$ cat config.mk
export PLATFORM = asap7
export DESIGN_NAME = i2c_rx_capture
export DESIGN_NICKNAME = d
export VERILOG_FILES = /design/src/rtl/i2c_rx_capture.sv
export SDC_FILE = /design/constraint.sdc
export NUM_CORES = 1
export LEC_CHECK = 0
export BUFFER_PORTS_ARGS = -buffer_cell BUFx4_ASAP7_75t_R
export CELL_PAD_IN_SITES_DETAIL_PLACEMENT = 1
export CELL_PAD_IN_SITES_GLOBAL_PLACEMENT = 2
export CORE_ASPECT_RATIO = 0.9
export CORE_MARGIN = 1
export CORE_UTILIZATION = 45
export CORNER = WC
export CTS_BUF_LIST = BUFx4_ASAP7_75t_R
export CTS_CLUSTER_DIAMETER = 20
export DETAILED_ROUTE_END_ITERATION = 10
export GPL_TIMING_DRIVEN = 1
export PLACE_DENSITY = 0.89
export REMOVE_ABC_BUFFERS = 1
export SKIP_LAST_GASP = 1
export SYNTH_ARGS = -nofsm -noshare
export SYNTH_HDL_FRONTEND = slang
export SYNTH_SLANG_ARGS = --single-unit
$ cat constraint.sdc
# times in ps, capacitances in fF
create_clock -name i2c_core_clk -period 807 [get_ports i2c_core_clk]
set_input_delay 40.35 -clock i2c_core_clk [delete_from_list [all_inputs] [get_ports i2c_core_clk]]
set_output_delay 40.35 -clock i2c_core_clk [all_outputs]
set_load 5 [all_outputs]
$ cat src/rtl/i2c_rx_capture.sv
// I2C receive byte capture: samples SDA on rising SCL inside the controller's read
// window, assembles bytes MSB-first and queues them in a first-word-fall-through FIFO.
module i2c_rx_capture #(
  parameter int FIFO_DEPTH = 8,
  parameter int ADDR_W     = 3
) (
  input  logic              i2c_core_clk,
  input  logic              rst,
  input  logic              scl_in,
  input  logic              sda_in,
  input  logic              fifo_rx_enable,
  input  logic              rd_en,
  input  logic              clr_flags,
  output logic [7:0]        rd_data,
  output logic              fifo_empty,
  output logic              fifo_full,
  output logic [ADDR_W:0]   fifo_count,
  output logic              byte_valid,
  output logic              overflow,
  output logic              frame_err
);

  typedef enum logic [1:0] {
    IDLE  = 2'd0,
    SHIFT = 2'd1,
    PUSH  = 2'd2
  } state_t;

  localparam logic [ADDR_W:0]   CNT_ONE   = (ADDR_W + 1)'(1);
  localparam logic [ADDR_W:0]   CNT_FULL  = (ADDR_W + 1)'(FIFO_DEPTH);
  localparam logic [ADDR_W-1:0] PTR_ONE   = ADDR_W'(1);

  state_t              state_q, state_d;
  logic                scl_q;
  logic [7:0]          shift_q, shift_d;
  logic [2:0]          bit_cnt_q, bit_cnt_d;
  logic                byte_valid_q, byte_valid_d;
  logic                overflow_q, overflow_d;
  logic                frame_err_q, frame_err_d;
  logic [ADDR_W-1:0]   wr_ptr_q, wr_ptr_d;
  logic [ADDR_W-1:0]   rd_ptr_q, rd_ptr_d;
  logic [ADDR_W:0]     count_q, count_d;
  logic                empty_q, empty_d;
  logic                full_q, full_d;

  logic                rise;
  logic                push;
  logic                pop;
  logic                wr_en;
  logic                ovf_set;
  logic                frame_set;

  logic [7:0]          mem [FIFO_DEPTH];

  assign rise = scl_in & ~scl_q;

  // Capture state machine: next-state and shift-register logic.
  always_comb begin
    state_d      = state_q;
    shift_d      = shift_q;
    bit_cnt_d    = bit_cnt_q;
    byte_valid_d = 1'b0;
    frame_set    = 1'b0;
    case (state_q)
      IDLE: begin
        if (fifo_rx_enable) begin
          state_d   = SHIFT;
          bit_cnt_d = 3'd0;
          if (rise) begin
            shift_d   = {shift_q[6:0], sda_in};
            bit_cnt_d = 3'd1;
          end
        end
      end
      SHIFT: begin
        if (!fifo_rx_enable) begin
          state_d   = IDLE;
          bit_cnt_d = 3'd0;
          frame_set = (bit_cnt_q != 3'd0);
        end else if (rise) begin
          shift_d = {shift_q[6:0], sda_in};
          if (bit_cnt_q == 3'd7) begin
            state_d      = PUSH;
            bit_cnt_d    = 3'd0;
            byte_valid_d = 1'b1;
          end else begin
            bit_cnt_d = bit_cnt_q + 3'd1;
          end
        end
      end
      PUSH: begin
        bit_cnt_d = 3'd0;
        if (fifo_rx_enable) begin
          state_d = SHIFT;
          // SCL may already be rising for the first bit of the next byte.
          if (rise) begin
            shift_d   = {shift_q[6:0], sda_in};
            bit_cnt_d = 3'd1;
          end
        end else begin
          state_d = IDLE;
        end
      end
      default: begin
        state_d   = IDLE;
        bit_cnt_d = 3'd0;
      end
    endcase
  end

  // FIFO bookkeeping: a full FIFO still accepts a byte when a pop frees a slot.
  always_comb begin
    push     = (state_q == PUSH);
    pop      = rd_en & ~empty_q;
    wr_en    = push & (~full_q | pop);
    ovf_set  = push & full_q & ~pop;

    wr_ptr_d = wr_ptr_q;
    rd_ptr_d = rd_ptr_q;
    count_d  = count_q;
    if (wr_en) begin
      wr_ptr_d = wr_ptr_q + PTR_ONE;
    end
    if (pop) begin
      rd_ptr_d = rd_ptr_q + PTR_ONE;
    end
    if (wr_en && !pop) begin
      count_d = count_q + CNT_ONE;
    end else if (pop && !wr_en) begin
      count_d = count_q - CNT_ONE;
    end
    empty_d = (count_d == '0);
    full_d  = (count_d == CNT_FULL);

    overflow_d  = ovf_set   | (overflow_q  & ~clr_flags);
    frame_err_d = frame_set | (frame_err_q & ~clr_flags);
  end

  always_ff @(posedge i2c_core_clk) begin
    if (rst) begin
      state_q      <= IDLE;
      scl_q        <= 1'b0;
      shift_q      <= 8'h00;
      bit_cnt_q    <= 3'd0;
      byte_valid_q <= 1'b0;
      overflow_q   <= 1'b0;
      frame_err_q  <= 1'b0;
      wr_ptr_q     <= '0;
      rd_ptr_q     <= '0;
      count_q      <= '0;
      empty_q      <= 1'b1;
      full_q       <= 1'b0;
    end else begin
      state_q      <= state_d;
      scl_q        <= scl_in;
      shift_q      <= shift_d;
      bit_cnt_q    <= bit_cnt_d;
      byte_valid_q <= byte_valid_d;
      overflow_q   <= overflow_d;
      frame_err_q  <= frame_err_d;
      wr_ptr_q     <= wr_ptr_d;
      rd_ptr_q     <= rd_ptr_d;
      count_q      <= count_d;
      empty_q      <= empty_d;
      full_q       <= full_d;
    end
  end

  // Storage has no reset; stale entries are unreachable once the pointers clear.
  always_ff @(posedge i2c_core_clk) begin
    if (wr_en && !rst) begin
      mem[wr_ptr_q] <= shift_q;
    end
  end

  assign rd_data    = empty_q ? 8'h00 : mem[rd_ptr_q];
  assign fifo_empty = empty_q;
  assign fifo_full  = full_q;
  assign fifo_count = count_q;
  assign byte_valid = byte_valid_q;
  assign overflow   = overflow_q;
  assign frame_err  = frame_err_q;

endmodule

==> Word level (Yosys, flattened, before mapping) <==
Memory sizes are Yosys's and may differ from the RTL's. A register that Yosys moved wholly into a read port is not among the register bits.
Cells that the tools add are included.
{ "classes": {"add_sub_neg": 5, "eq_ne": 7, "muxes": 23, "n_bitwise": 18, "n_reduce_logical": 14} }
{ "op_table": {"columns": ["operator", "n"], "rows": [
  ["2-to-1 mux 3 bit", 7],
  ["adder 3 x 1 -> 3 bit, second input constant", 3],
  ["case mux 3 bit (3 select lines)", 1],
  ["2-to-1 mux 2 bit", 4],
  ["2-to-1 mux 4 bit", 2],
  ["2-to-1 mux 8 bit", 1],
  ["NOT 1 bit", 8],
  ["AND 1 bit", 7],
  ["2-to-1 mux 1 bit", 7],
  ["inequality test 3 bit, second input constant", 2],
  ["case mux 2 bit (3 select lines)", 1],
  ["AND reduction 3 bit", 2],
  ["adder 4 x 1 -> 4 bit, second input constant", 1],
  ["equality test 4 bit, second input constant", 1],
  ["zero test 4 bit", 1],
  ["OR reduction 4 bit", 1],
  ["subtractor 4 x 1 -> 4 bit, second input constant", 1],
  ["equality test 3 bit, second input constant", 1],
  ["logical AND 1 bit", 3],
  ["zero test 1 bit", 3],
  ["bitwise OR 1 bit", 3],
  ["nonzero test 3 bit", 1],
  ["OR reduction 3 bit", 1],
  ["equality test 2 x 1 -> 1 bit, second input constant", 1],
  ["4 further kinds", 4]
]} }
{ "totals": {"ff_bits": 29, "ram_bits": 64, "output_inout_bits": 17, "memories": 1} }
{ "memory_table": {"columns": ["memory", "words", "word_bits", "read_ports", "rd_clocked_by_memory_dff", "write_ports", "line", "rtl"], "rows": [
  ["mem", 8, 8, 1, 1, 1, "53", "logic [7:0] mem [FIFO_DEPTH];"]
]} }

==> Depth between registers and ports, before layout <==
Gate-level depths: netlist of the first run.
{ "depth": {"word_depth": 9, "depth_mapped": 8} }

==> Least setup slack after synthesis of the first run <==
Ideal clock, no wire load.
{ "synth_timing": {"kind": "reg-to-reg", "from": "reg full_q, in the netlist fifo_full", "to": "mem mem[0][3]", "setup_time_ps": 28.6, "arrival_ps": 370.8, "required_time_ps": 778.4, "setup_slack_ps": 407.6, "stages_incl_launch_ff": 7, "n_path_buf": 1, "synth_period_minus_slack_ps": 399.4, "cell_sequence": "DFFHQNx1 AOI21x1 OR4x2 OR4x1 BUFx6f NAND2x1 OA21x2"} }
{ "synth_via": {"elab_chain_cells": 6} }
{ "synth_rtl": {"columns": ["element", "line", "rtl"], "rows": [
  ["from (decl)", "44", "logic full_q, full_d;"],
  ["from (signal assigned)", "165", "full_q <= full_d;"],
  ["NOT 1 bit", "115", "wr_en = push & (~full_q | pop);"],
  ["bitwise OR 1 bit", "115", null],
  ["AND 1 bit", "115", null],
  ["logical AND 1 bit", "171", "if (wr_en && !rst) begin"],
  ["2-to-1 mux 1 bit", "171", null],
  ["2-to-1 mux 1 bit (not written as such)", "172", "mem[wr_ptr_q] <= shift_q;"],
  ["to (decl)", "53", null]
]} }
Every way passes these cells.

==> impl_metrics.py, run 1 <==
metrics = {
    "worst_setup_path": {
        "worstSetupStartpointType": "register",
        "r2r-start": "fifo_empty$_SDFF_PP1_",
        "crit_slowest_cell": "DFFHQNx3",
        "crit_family": "flip-flops",
        "crit_path_end_kind": "output pin",
        "critPathMaxStageDelay_ps": 205,
        "cp_max_fo": 54,
        "worstPathRequired_ps": 767,
        "critPathKind": "reg -> out",
        "cp.depth": 6,
        "worst-endpoint-arrival_ps": 598,
        "r2r_setup_slack_ps": 269,
        "rr_worst_depth": 5,
        "r2r_end": "mem[0][6]$_DFFE_PP_",
        "crit_buf_inv": 2,
        "path_cells": "BUFx3 > NAND2x1 > OA211x2 > OR3x1 > AND3x1 > BUFx4",
    },
    "worst_hold_path": {
        "whs_path_depth": 4,
        "hp-start": "clr_flags",
        "hold_end": "frame_err$_SDFF_PP0_",
        "hp-class": "in -> reg",
    },
    "yosys": {
        "ys_top_cells_by_count": "DFFHQNx1 (96), NAND2x1 (83), INVx1 (54)",
        "yosys.cell_types.count": 33,
        "synth_cells": 528,
        "synthTopCellsByArea": "DFFHQNx1 (42%), NAND2x1 (11%), OA21x2 (7.3%)",
        "seq_area_frac_synth_pct": 41.7,
        "synth-main-ff-cell": "DFFHQNx1",
        "syn_area_per_cell_um2": 0.127,
        "ys_warn_count": 1,
        "ys_seq_elements": 96,
        "synth_area_um2": 67.1,
        "synth_top_area_cell": "DFFHQNx1",
        "synth_top_area_share_pct": 41.7,
        "synthMostInstantiatedCell": "DFFHQNx1",
        "synthArstFlopShare_pct": 0,
    },
    "die": {
        "die_x_um": 14.9,
        "die_area_um2": 202,
        "row_count": 42,
        "pin_count": 24,
        "core_area_um2": 145,
        "start_util_pct": 46.2,
        "die_h_um": 13.6,
    },
    "placed_design": {
        "dp_cells": 591,
        "placed_cell_area_um2": 68.2,
        "dp.final_hpwl_um": 884,
        "port_buffers": 23,
        "routabilityCongestion": 0.559,
    },
    "sta": {
        "drv_slew": 0,
        "fin_crit_ps": 638,
        "max_freq_ghz": 1.57,
        "setup_viol": 0,
        "skew_ps": 6.99,
        "slew_headroom_pct": 21.2,
        "setup_tns_ps": 0,
        "hold_violations": 0,
        "fin_crit_sh_pct": 79.1,
        "rsz0062_at_grt": "no",
        "tightest_slew_ps": 252,
    },
    "cts": {
        "htreeDepth": 3,
        "post_cts_resized": 0,
        "clkSlewWorstSetupHoldPaths_ps": 40,
        "postCtsSetupBuffers": 0,
        "clock_sinks": 96,
        "clock_latency_ps": 97,
        "cts_root_buf": "BUFx4",
        "cts_tree": "built",
        "numCtsBuffers": 9,
        "cts_buffer_depth": 2,
    },
    "power_and_ir_drop": {
        "p_sw_uw": 72.7,
        "switching_share_pct": 30.7,
        "ir_drop_mv": 1.37,
        "p_leak_uw": 0.938,
        "seq_power_share_pct": 53.4,
        "power_frac_comb_pct": 23.3,
        "power_density_nw_per_um2": 3380,
        "power_frac_clock_pct": 23.3,
        "intPower_uw": 163,
    },
    "final_layout": {
        "layout-drive-gt1-share_pct": 34.8,
        "area_growth_syn_to_layout_pct": 4.32,
        "utilization_pct": 48.2,
        "fin_cells": 612,
        "final_area_um2": 70.0,
        "antenna_cells": 0,
        "nFillCells": 944,
        "nNetsFinal": 530,
    },
    "drt": {
        "dr_wl_m3_um": 644,
        "wl_mm": 1.25,
        "dr.max_layer_used": "M5",
        "routedWlPerCell_um": 2.04,
        "drc": 0,
        "wl_m4_um": 60,
        "dr.pass1.iters": 3,
        "vias": 4202,
        "drt_iter0_markers": 89,
        "via_per_inst": 6.87,
        "drtAntennaViolNets": 0,
        "drt-m2-wl_um": 526,
    },
    "run_status": {
        "status": "completed",
    },
    "global_route": {
        "grt_max_degree": 55,
        "overflow": 0,
        "gr-usage-all-layers_pct": 7.87,
        "grt_pass1_wl_mm": 2.01,
        "grt_pass1_vias": 4166,
    },
    "job": {
        "drv_cap": 0,
    },
}
[per-layer routing]
layer	vias up	global-route usage (%)
M6	0	0
M3	126	17.4
M5	0	1.36
M4	18	2.58
M2	2326	16.5
M1	1732	-
M7	-	0
[kinds of logic (layout without fill, tap and decap cells)]
| family | count (synthesis) | in the layout | share of synthesized area (%) |
|---|---|---|---|
| and+or+nand+nor | 195 | 195 | 26.0 |
| xor gates and xnor gates | 6 | 6 | 1.43 |
| AOI/OAI and AO/OA | 129 | 129 | 21.3 |
| DFF | 96 | 96 | 41.7 |
| buffers and inverters | 102 | 102 | 9.45 |
[layout make-up]
class | count | area [um^2] | area share (%)
timing repair buffer | 30 | 2.87 | 4.10
tap | 84 | 2.45 | 3.50
clock inverter | 6 | 0.379 | 0.542
sequential | 96 | 28.0 | 40.0
inverter | 56 | 2.49 | 3.56
clock buffer | 10 | 1.02 | 1.46
multi-input combinational | 330 | 32.7 | 46.8
[worst min-delay path, stage by stage]
cell	delay, ps
BUFx2	19
BUFx4	31
OA21x2	29
NOR2x1	12
[stage by stage]
stage	worst slack (ps)	power, uW	hold WS, ps
after detailed placement	278	186	80.5
after global placement	277	186	80.3
final	169	237	11.6
after floorplan	187	169	35.2
after global routing	142	244	4.15
after CTS	166	238	8.00
[sequential cells by signal, summed over array words and instances, names as in the netlist, 2 cells and up, named ones only]
name        flops
bit_cnt_q       3
fifo_count      4
mem            64
rd_ptr_q        3
shift_q         8
state_q         2
wr_ptr_q        3
[placed cells by master, fill, tap and decap left out]
master and instances:
DFFHQNx1 95, NAND2x1 83, INVx1 54, OA21x2 48
OA211x2 40, BUFx4 33, AND2x2 32, OR3x1 26
AND3x1 24, AOI21x1 24, NOR2x1 12, INVx2 6
BUFx2 6, AO21x1 5, AND4x1 5, XNOR2x2 5
OAI21x1 4, AO32x1 4, OR4x1 3, OR4x2 2
OR2x2 2, AO22x1 2, OR2x4 2, INVx3 1
NAND2x2 1, XOR2x2 1, NOR2x2 1, AOI211x1 1
AND5x1 1, OR5x1 1, OA22x2 1, DFFHQNx3 1
INVx4 1, BUFx3 1
[power groups by stage]
stage,clock (uW),sequential (uW),combinational [uW]
3_5_place_dp,0,131,55.1
2_1_floorplan,0,130,39.9
6_report,55.2,126,55.3
3_3_place_gp,0,131,54.5
4_1_cts,56.2,127,55.6
5_1_grt,59.5,127,57.4
[worst max path at each step]
stage                                startpoint                   to  slack (ps)
final                                  register           rd_data[3]         169
after CTS                              register           rd_data[3]         166
after detailed placement  fifo_empty$_SDFF_PP1_  mem[0][6]$_DFFE_PP_         278
after global routing                   register           rd_data[3]         142
after global placement    fifo_empty$_SDFF_PP1_  mem[0][1]$_DFFE_PP_         277
after floorplan                        register           rd_data[0]         187
[timing repair]
| action | 4_1_cts | 5_1_grt |
|---|---|---|
| hold buffers | 5 | 0 |
| endpoints found under the hold margin | 5 | 0 |
| endpoints found under the setup margin | 0 | 0 |
No activity file was read; power rests on OpenSTA's default activity.
==> run 2: changes to the inputs <==
--- a/config.mk
+++ b/config.mk
@@ -10,13 +10,13 @@
 export CELL_PAD_IN_SITES_GLOBAL_PLACEMENT = 2
 export CORE_ASPECT_RATIO = 0.9
 export CORE_MARGIN = 1
-export CORE_UTILIZATION = 45
+export CORE_UTILIZATION = 38
 export CORNER = WC
 export CTS_BUF_LIST = BUFx4_ASAP7_75t_R
 export CTS_CLUSTER_DIAMETER = 20
 export DETAILED_ROUTE_END_ITERATION = 10
 export GPL_TIMING_DRIVEN = 1
-export PLACE_DENSITY = 0.89
+export PLACE_DENSITY = 0.81
 export REMOVE_ABC_BUFFERS = 1
 export SKIP_LAST_GASP = 1
 export SYNTH_ARGS = -nofsm -noshare
==> constraint.sdc (replaced) <==
# times in ps, capacitances in fF
create_clock -name i2c_core_clk -period 530 [get_ports i2c_core_clk]
set_input_delay 26.5 -clock i2c_core_clk [delete_from_list [all_inputs] [get_ports i2c_core_clk]]
set_output_delay 26.5 -clock i2c_core_clk [all_outputs]
set_load 5 [all_outputs]
==> run 2 against run 1 <==
Against the previous run:
- power rose by 55%
- count of clock-buffer cells in the layout unchanged
- sequential cell count stayed put
- cell count is 3.6% higher
- die area rose by 16%
- non-clock buffer count is 14 higher
- sequential power increased by 46%
- sequential share of layout area shrank 0.81 points
- core utilization down 6.9 points
- worst hold slack worse by 5.7 ps
- cell area rose by 2.1%
- critical path type unchanged
==> impl_metrics.py, run 2 (same netlist as run 1, synthesis figures left out) <==
metrics = {
    "final_layout": {
        "largest_register_ffs": 64,
        "antenna_cells": 0,
        "utilization_pct": 41.3,
        "mostFrequentLayoutCell": "DFFHQNx1",
        "layout-drive-gt1-share_pct": 36.5,
        "final_cell_mix": "DFFHQNx1 (95), NAND2x1 (83), INVx1 (54)",
        "nFillCells": 1096,
        "nNetsFinal": 544,
        "top_register": "mem",
        "area_growth_syn_to_layout_pct": 6.48,
        "final-seq-area_um2": 28.0,
        "multi_input_area_um2": 32.7,
    },
    "sta": {
        "fin_crit_ps": 506,
        "tightest_slew_ps": 185,
        "setup_tns_ps": 0,
        "skew_ps": 6.89,
        "hold_violations": 0,
        "slew_headroom_pct": 42.3,
        "max_freq_ghz": 1.98,
        "rsz0062_at_grt": "no",
        "fin_crit_sh_pct": 95.5,
        "setup_viol": 0,
        "drv_slew": 0,
        "fin_ws_ps": 23.8,
    },
    "worst_setup_path": {
        "crit_path_end_kind": "output pin",
        "crit_buf_inv": 2,
        "crit_slowest_cell": "DFFHQNx3",
        "worstPathRequired_ps": 503,
        "r2r_end": "mem[4][3]$_DFFE_PP_",
        "r2r-start": "fifo_full$_SDFF_PP0_",
        "worstSetupStartpointType": "register",
        "r2r_setup_slack_ps": 74,
        "path_cells": "BUFx6f > OA211x2 > OR3x1 > AND3x1 > BUFx4",
        "crit_family": "flip-flops",
        "rr_worst_depth": 5,
        "cp_max_fo": 26,
        "critPathKind": "reg -> out",
        "cp.depth": 5,
        "worst-endpoint-arrival_ps": 480,
        "critPathMaxStageDelay_ps": 133,
    },
    "worst_hold_path": {
        "whs_path_depth": 4,
        "hp-class": "in -> reg",
        "hp-start": "rd_en",
    },
    "power_and_ir_drop": {
        "ir_drop_mv": 1.34,
        "power_density_nw_per_um2": 5130,
        "p_leak_uw": 0.964,
    },
    "drt": {
        "routedWlPerCell_um": 2.05,
        "drc": 0,
        "wl_mm": 1.30,
        "vias": 4336,
        "drtAntennaViolNets": 0,
        "via_per_inst": 6.84,
        "drt_iter0_markers": 80,
        "dr.pass1.iters": 3,
    },
    "die": {
        "pin_count": 24,
        "die_x_um": 16.0,
        "row_count": 46,
        "start_util_pct": 38.8,
        "die_h_um": 14.6,
        "die_area_um2": 234,
        "core_area_um2": 173,
    },
    "placed_design": {
        "port_buffers": 23,
        "place_ws_ps": 82.3,
        "routabilityCongestion": 0.546,
        "dp.final_hpwl_um": 904,
    },
    "cts": {
        "clock_sinks": 96,
        "numCtsBuffers": 9,
        "post_cts_resized": 0,
        "clkSlewWorstSetupHoldPaths_ps": 44,
        "cts_tree": "built",
        "clock_latency_ps": 98,
        "cts_buffer_depth": 2,
        "cts_root_buf": "BUFx4",
        "htreeDepth": 3,
    },
    "global_route": {
        "overflow": 0,
        "grt_max_degree": 27,
        "grt_pass1_vias": 4231,
        "grt_pass1_wl_mm": 2.07,
        "gr-usage-all-layers_pct": 6.99,
    },
    "job": {
        "drv_cap": 0,
    },
    "run_status": {
        "status": "completed",
    },
}
==> run 2: per-stage QoR <==
step	instance area, um^2	hold slack (ps)	power, uW	cells
6_report	71.4	5.81	367	634
5_1_grt	71.4	0.364	379	634
4_1_cts	71.2	3.75	369	631
3_5_place_dp	69.1	69.7	285	606
3_3_place_gp	69.1	68.5	285	606
2_1_floorplan	63.2	21.3	258	482
==> run 2: per-layer routing <==
layer  routed length [um]  global-route usage (%)  up-vias
M1                      -                       -     1760
M2                    555                    15.3     2446
M3                    663                    14.7      115
M4                     68                    2.49       15
M5                     14                    1.22        0
M6                      0                       0        0
M7                      0                       0        -
==> run 2: power by group <==
| group | internal (uW) | leakage (uW) | switching [uW] |
|---|---|---|---|
| clock network | 30.1 | 0.0229 | 57.3 |
| registers | 176 | 0.272 | 7.75 |
| logic | 45.2 | 0.668 | 49.3 |
==> run 2: cell type report <==
class,count,share of cell area [%]
Tap cell,92,3.76
Timing Repair Buffer,44,5.63
Sequential cell,96,39.2
Clock buffer,10,1.43
Inverter,56,3.49
Multi-Input combinational cell,330,45.8
Clock inverter,6,0.612
==> run 2: tightest hold or removal path, stage by stage <==
cell and delay (ps):
BUFx4 37, NAND2x2 24, NAND2x1 17, AND3x1 26
==> run 2: worst max-delay path by stage <==
| stage | slack [ps] | to | startpoint |
|---|---|---|---|
| 2_1_floorplan | -76 | rd_data[0] | register |
| 3_5_place_dp | 82 | mem[0][3]$_DFFE_PP_ | fifo_full$_SDFF_PP0_ |
| 4_1_cts | 5 | rd_data[6] | register |
| 6_report | 24 | rd_data[6] | register |
| 5_1_grt | 3 | rd_data[5] | register |
| 3_3_place_gp | 92 | mem[0][1]$_DFFE_PP_ | fifo_full$_SDFF_PP0_ |
==> run 2: what timing repair did <==
action	4_1_cts	5_1_grt
endpoints found under the hold margin	6	0
hold buffers	9	0
setup endpoints to repair	0	8
setup buffers	0	3
==> run 3: changes to the inputs <==
--- a/config.mk
+++ b/config.mk
@@ -5,6 +5,7 @@
 export SDC_FILE = /design/constraint.sdc
 export NUM_CORES = 1
 export LEC_CHECK = 0
+export ABC_AREA = 1
 export BUFFER_PORTS_ARGS = -buffer_cell BUFx4_ASAP7_75t_R
 export CELL_PAD_IN_SITES_DETAIL_PLACEMENT = 1
 export CELL_PAD_IN_SITES_GLOBAL_PLACEMENT = 2
@@ -16,9 +17,10 @@
 export CTS_CLUSTER_DIAMETER = 20
 export DETAILED_ROUTE_END_ITERATION = 10
 export GPL_TIMING_DRIVEN = 1
-export PLACE_DENSITY = 0.81
+export PLACE_DENSITY = 0.8
 export REMOVE_ABC_BUFFERS = 1
 export SKIP_LAST_GASP = 1
+export SLEW_MARGIN = 40
 export SYNTH_ARGS = -nofsm -noshare
 export SYNTH_HDL_FRONTEND = slang
 export SYNTH_SLANG_ARGS = --single-unit
==> run 3 against run 2 <==
Against the previous run:
- synthesized cell count down 2.1%
- largest cell class unchanged
- fmax is 1.7% higher
- sequential share of layout area shrank 0.51 points
- highest routed layer unchanged
- critical endpoint is now rd_data[1]
- via count shrank 0.65%
- wire length fell by 0.54%
- global-route usage about the same
- sequential power decreased by 3%
- clock power fell by 3.7%
- first-iteration DRC count down 28%
==> impl_metrics.py, run 3 <==
metrics = {
    "final_layout": {
        "largest_register_ffs": 64,
        "layout-drive-gt1-share_pct": 20.0,
        "top_register": "mem",
        "nNetsFinal": 543,
        "antenna_cells": 0,
        "mostFrequentLayoutCell": "AO21x1",
        "utilization_pct": 41.3,
        "final_cell_mix": "AO21x1 (102), DFFHQNx1 (96), NOR2x1 (56)",
        "area_growth_syn_to_layout_pct": 5.85,
        "fin_cells": 633,
    },
    "cts": {
        "cts_tree": "built",
        "clock_latency_ps": 97,
        "numCtsBuffers": 9,
        "cts_root_buf": "BUFx4",
        "cts_buffer_depth": 2,
        "postCtsSetupBuffers": 0,
        "htreeDepth": 3,
        "clock_sinks": 96,
        "clkSlewWorstSetupHoldPaths_ps": 44,
    },
    "drt": {
        "dr.pass1.iters": 3,
        "drt_iter0_markers": 58,
        "routedWlPerCell_um": 2.05,
        "drtAntennaViolNets": 0,
        "via_per_inst": 6.81,
        "wl_mm": 1.30,
        "drc": 0,
        "vias": 4308,
    },
    "die": {
        "die_area_um2": 237,
        "pin_count": 24,
        "start_util_pct": 39.0,
        "core_area_um2": 175,
        "row_count": 46,
        "die_x_um": 16.1,
        "die_h_um": 14.7,
    },
    "yosys": {
        "ys_seq_elements": 96,
        "yosys.cell_types.count": 28,
        "synth-main-ff-cell": "DFFHQNx1",
        "synth_top_area_cell": "DFFHQNx1",
        "ys_top_cells_by_count": "AO21x1 (102), DFFHQNx1 (96), NOR2x1 (56)",
        "synthMostInstantiatedCell": "AO21x1",
        "synthArstFlopShare_pct": 0,
        "synth_top_area_share_pct": 41.0,
        "synth_cells": 517,
        "seq_area_frac_synth_pct": 41.0,
        "syn_area_per_cell_um2": 0.132,
        "synthTopCellsByArea": "DFFHQNx1 (41%), AO21x1 (13%), AOI21x1 (7.5%)",
        "ys_warn_count": 1,
        "synth_area_um2": 68.3,
    },
    "placed_design": {
        "routabilityCongestion": 0.546,
        "dp.final_hpwl_um": 898,
        "dp_cells": 608,
        "port_buffers": 23,
    },
    "worst_setup_path": {
        "worst-endpoint-arrival_ps": 471,
        "crit_path_end_kind": "output pin",
        "critPathKind": "reg -> out",
        "worstPathRequired_ps": 503,
        "cp_max_fo": 32,
        "worstSetupStartpointType": "register",
    },
    "sta": {
        "drv_slew": 0,
        "slew_headroom_pct": 55.4,
        "tightest_slew_ps": 143,
        "fin_crit_ps": 498,
        "skew_ps": 7.42,
        "fin_crit_sh_pct": 93.9,
        "hold_violations": 0,
        "rsz0062_at_grt": "no",
        "setup_viol": 0,
        "hold-worst-slack_ps": 9.91,
        "max_freq_ghz": 2.01,
    },
    "global_route": {
        "grt_pass1_vias": 4254,
        "overflow": 0,
        "gr-usage-all-layers_pct": 7.00,
        "grt_pass1_wl_mm": 2.10,
        "grt_max_degree": 33,
    },
    "power_and_ir_drop": {
        "ir_drop_mv": 1.33,
        "power_density_nw_per_um2": 4660,
        "p_leak_uw": 0.929,
    },
    "worst_hold_path": {
        "hp-class": "in -> reg",
    },
    "job": {
        "drv_cap": 0,
    },
    "run_status": {
        "status": "completed",
    },
}
run 3: cell count changes in the layout (fill, tap and decap cells not counted), sizes merged, moves of 11 or more:
cell / previous run / this run
INV: 62 / 51
NOR2: 13 / 61
AND2: 32 / 12
AO21: 5 / 102
AND3: 24 / 10
NAND2: 84 / 46
AOI21: 24 / 44
OAI21: 4 / 33
OA21: 48 / 5
OA211: 40 / 8
OR3: 26 / 8
run 3: cells by family (layout without fill, tap and decap cells):
kind of cell | count (synthesis) | after routing | synth area share (%)
buf+inv | 79 | 103 | 9.07
xor+xnor | 3 | 3 | 0.705
compound gates | 194 | 194 | 28.7
flops | 96 | 96 | 41.0
simple gates | 145 | 145 | 20.5
run 3: worst max-delay path: stages, from the launching register on:
cell	delay, ps
DFFHQNx1	94
INVx1	21
BUFx4f	54
AO21x1	50
AO21x1	34
AO21x1	35
AOI21x1	20
BUFx4	52
run 3: power by group:
group	switching, uW	internal, uW	total (uW)
Clock	56.3	28.0	84.3
Sequential	4.59	173	178
Combinational	45.2	28.2	74.0
run 3: per-layer routing:
layer  vias up  GRT usage, %  routed length (um)
M7           -             0                   0
M6           0             0                   0
M5           0          1.17                  17
M4          23          2.55                  65
M3         106          13.9                 618
M2        2432          16.3                 593
M1        1747             -                   -
run 3: path summary, 6_finish.rpt:
path	startpoint	end	slack (ps)	cells after the start
setup / recovery	register	rd_data[1]	32	7
hold / removal	sda_in	shift_q[0]$_SDFFE_PP0P_	10	3
setup reg to reg	fifo_full$_SDFF_PP0_	mem[7][0]$_DFFE_PP_	98	7
hold reg to reg	mem[6][4]$_DFFE_PP_	mem[6][4]$_DFFE_PP_	76	1
run 3: area by class of cell:
cell class | count | area, um^2
clock buffers | 9 | 0.919
clock inverters | 7 | 0.496
well taps | 92 | 2.68
flip-flops and latches | 96 | 28.0
fillers | 1074 | 103
multi-input cells | 342 | 34.1
inverters | 44 | 2.11
repair buffers | 43 | 3.98
run 3: through the flow:
| stage | TNS (ps) | power (uW) | setup slack, ps | cell area [um^2] |
|---|---|---|---|---|
| final | 0 | 337 | 32.1 | 72.3 |
| after CTS | 0 | 340 | 20.3 | 72.3 |
| after global placement | 0 | 259 | 110 | 70.0 |
| after global routing | 0 | 348 | 6.14 | 72.3 |
| after detailed placement | 0 | 259 | 104 | 70.2 |
| after floorplan | -292 | 239 | -36.5 | 64.2 |
run 3: repair_timing:
action / 4_1_cts / 5_1_grt
hold buffers: 9 / 0
gates resized for setup: 0 / 2
endpoints found under the setup margin: 0 / 2
endpoints found under the hold margin: 11 / 0
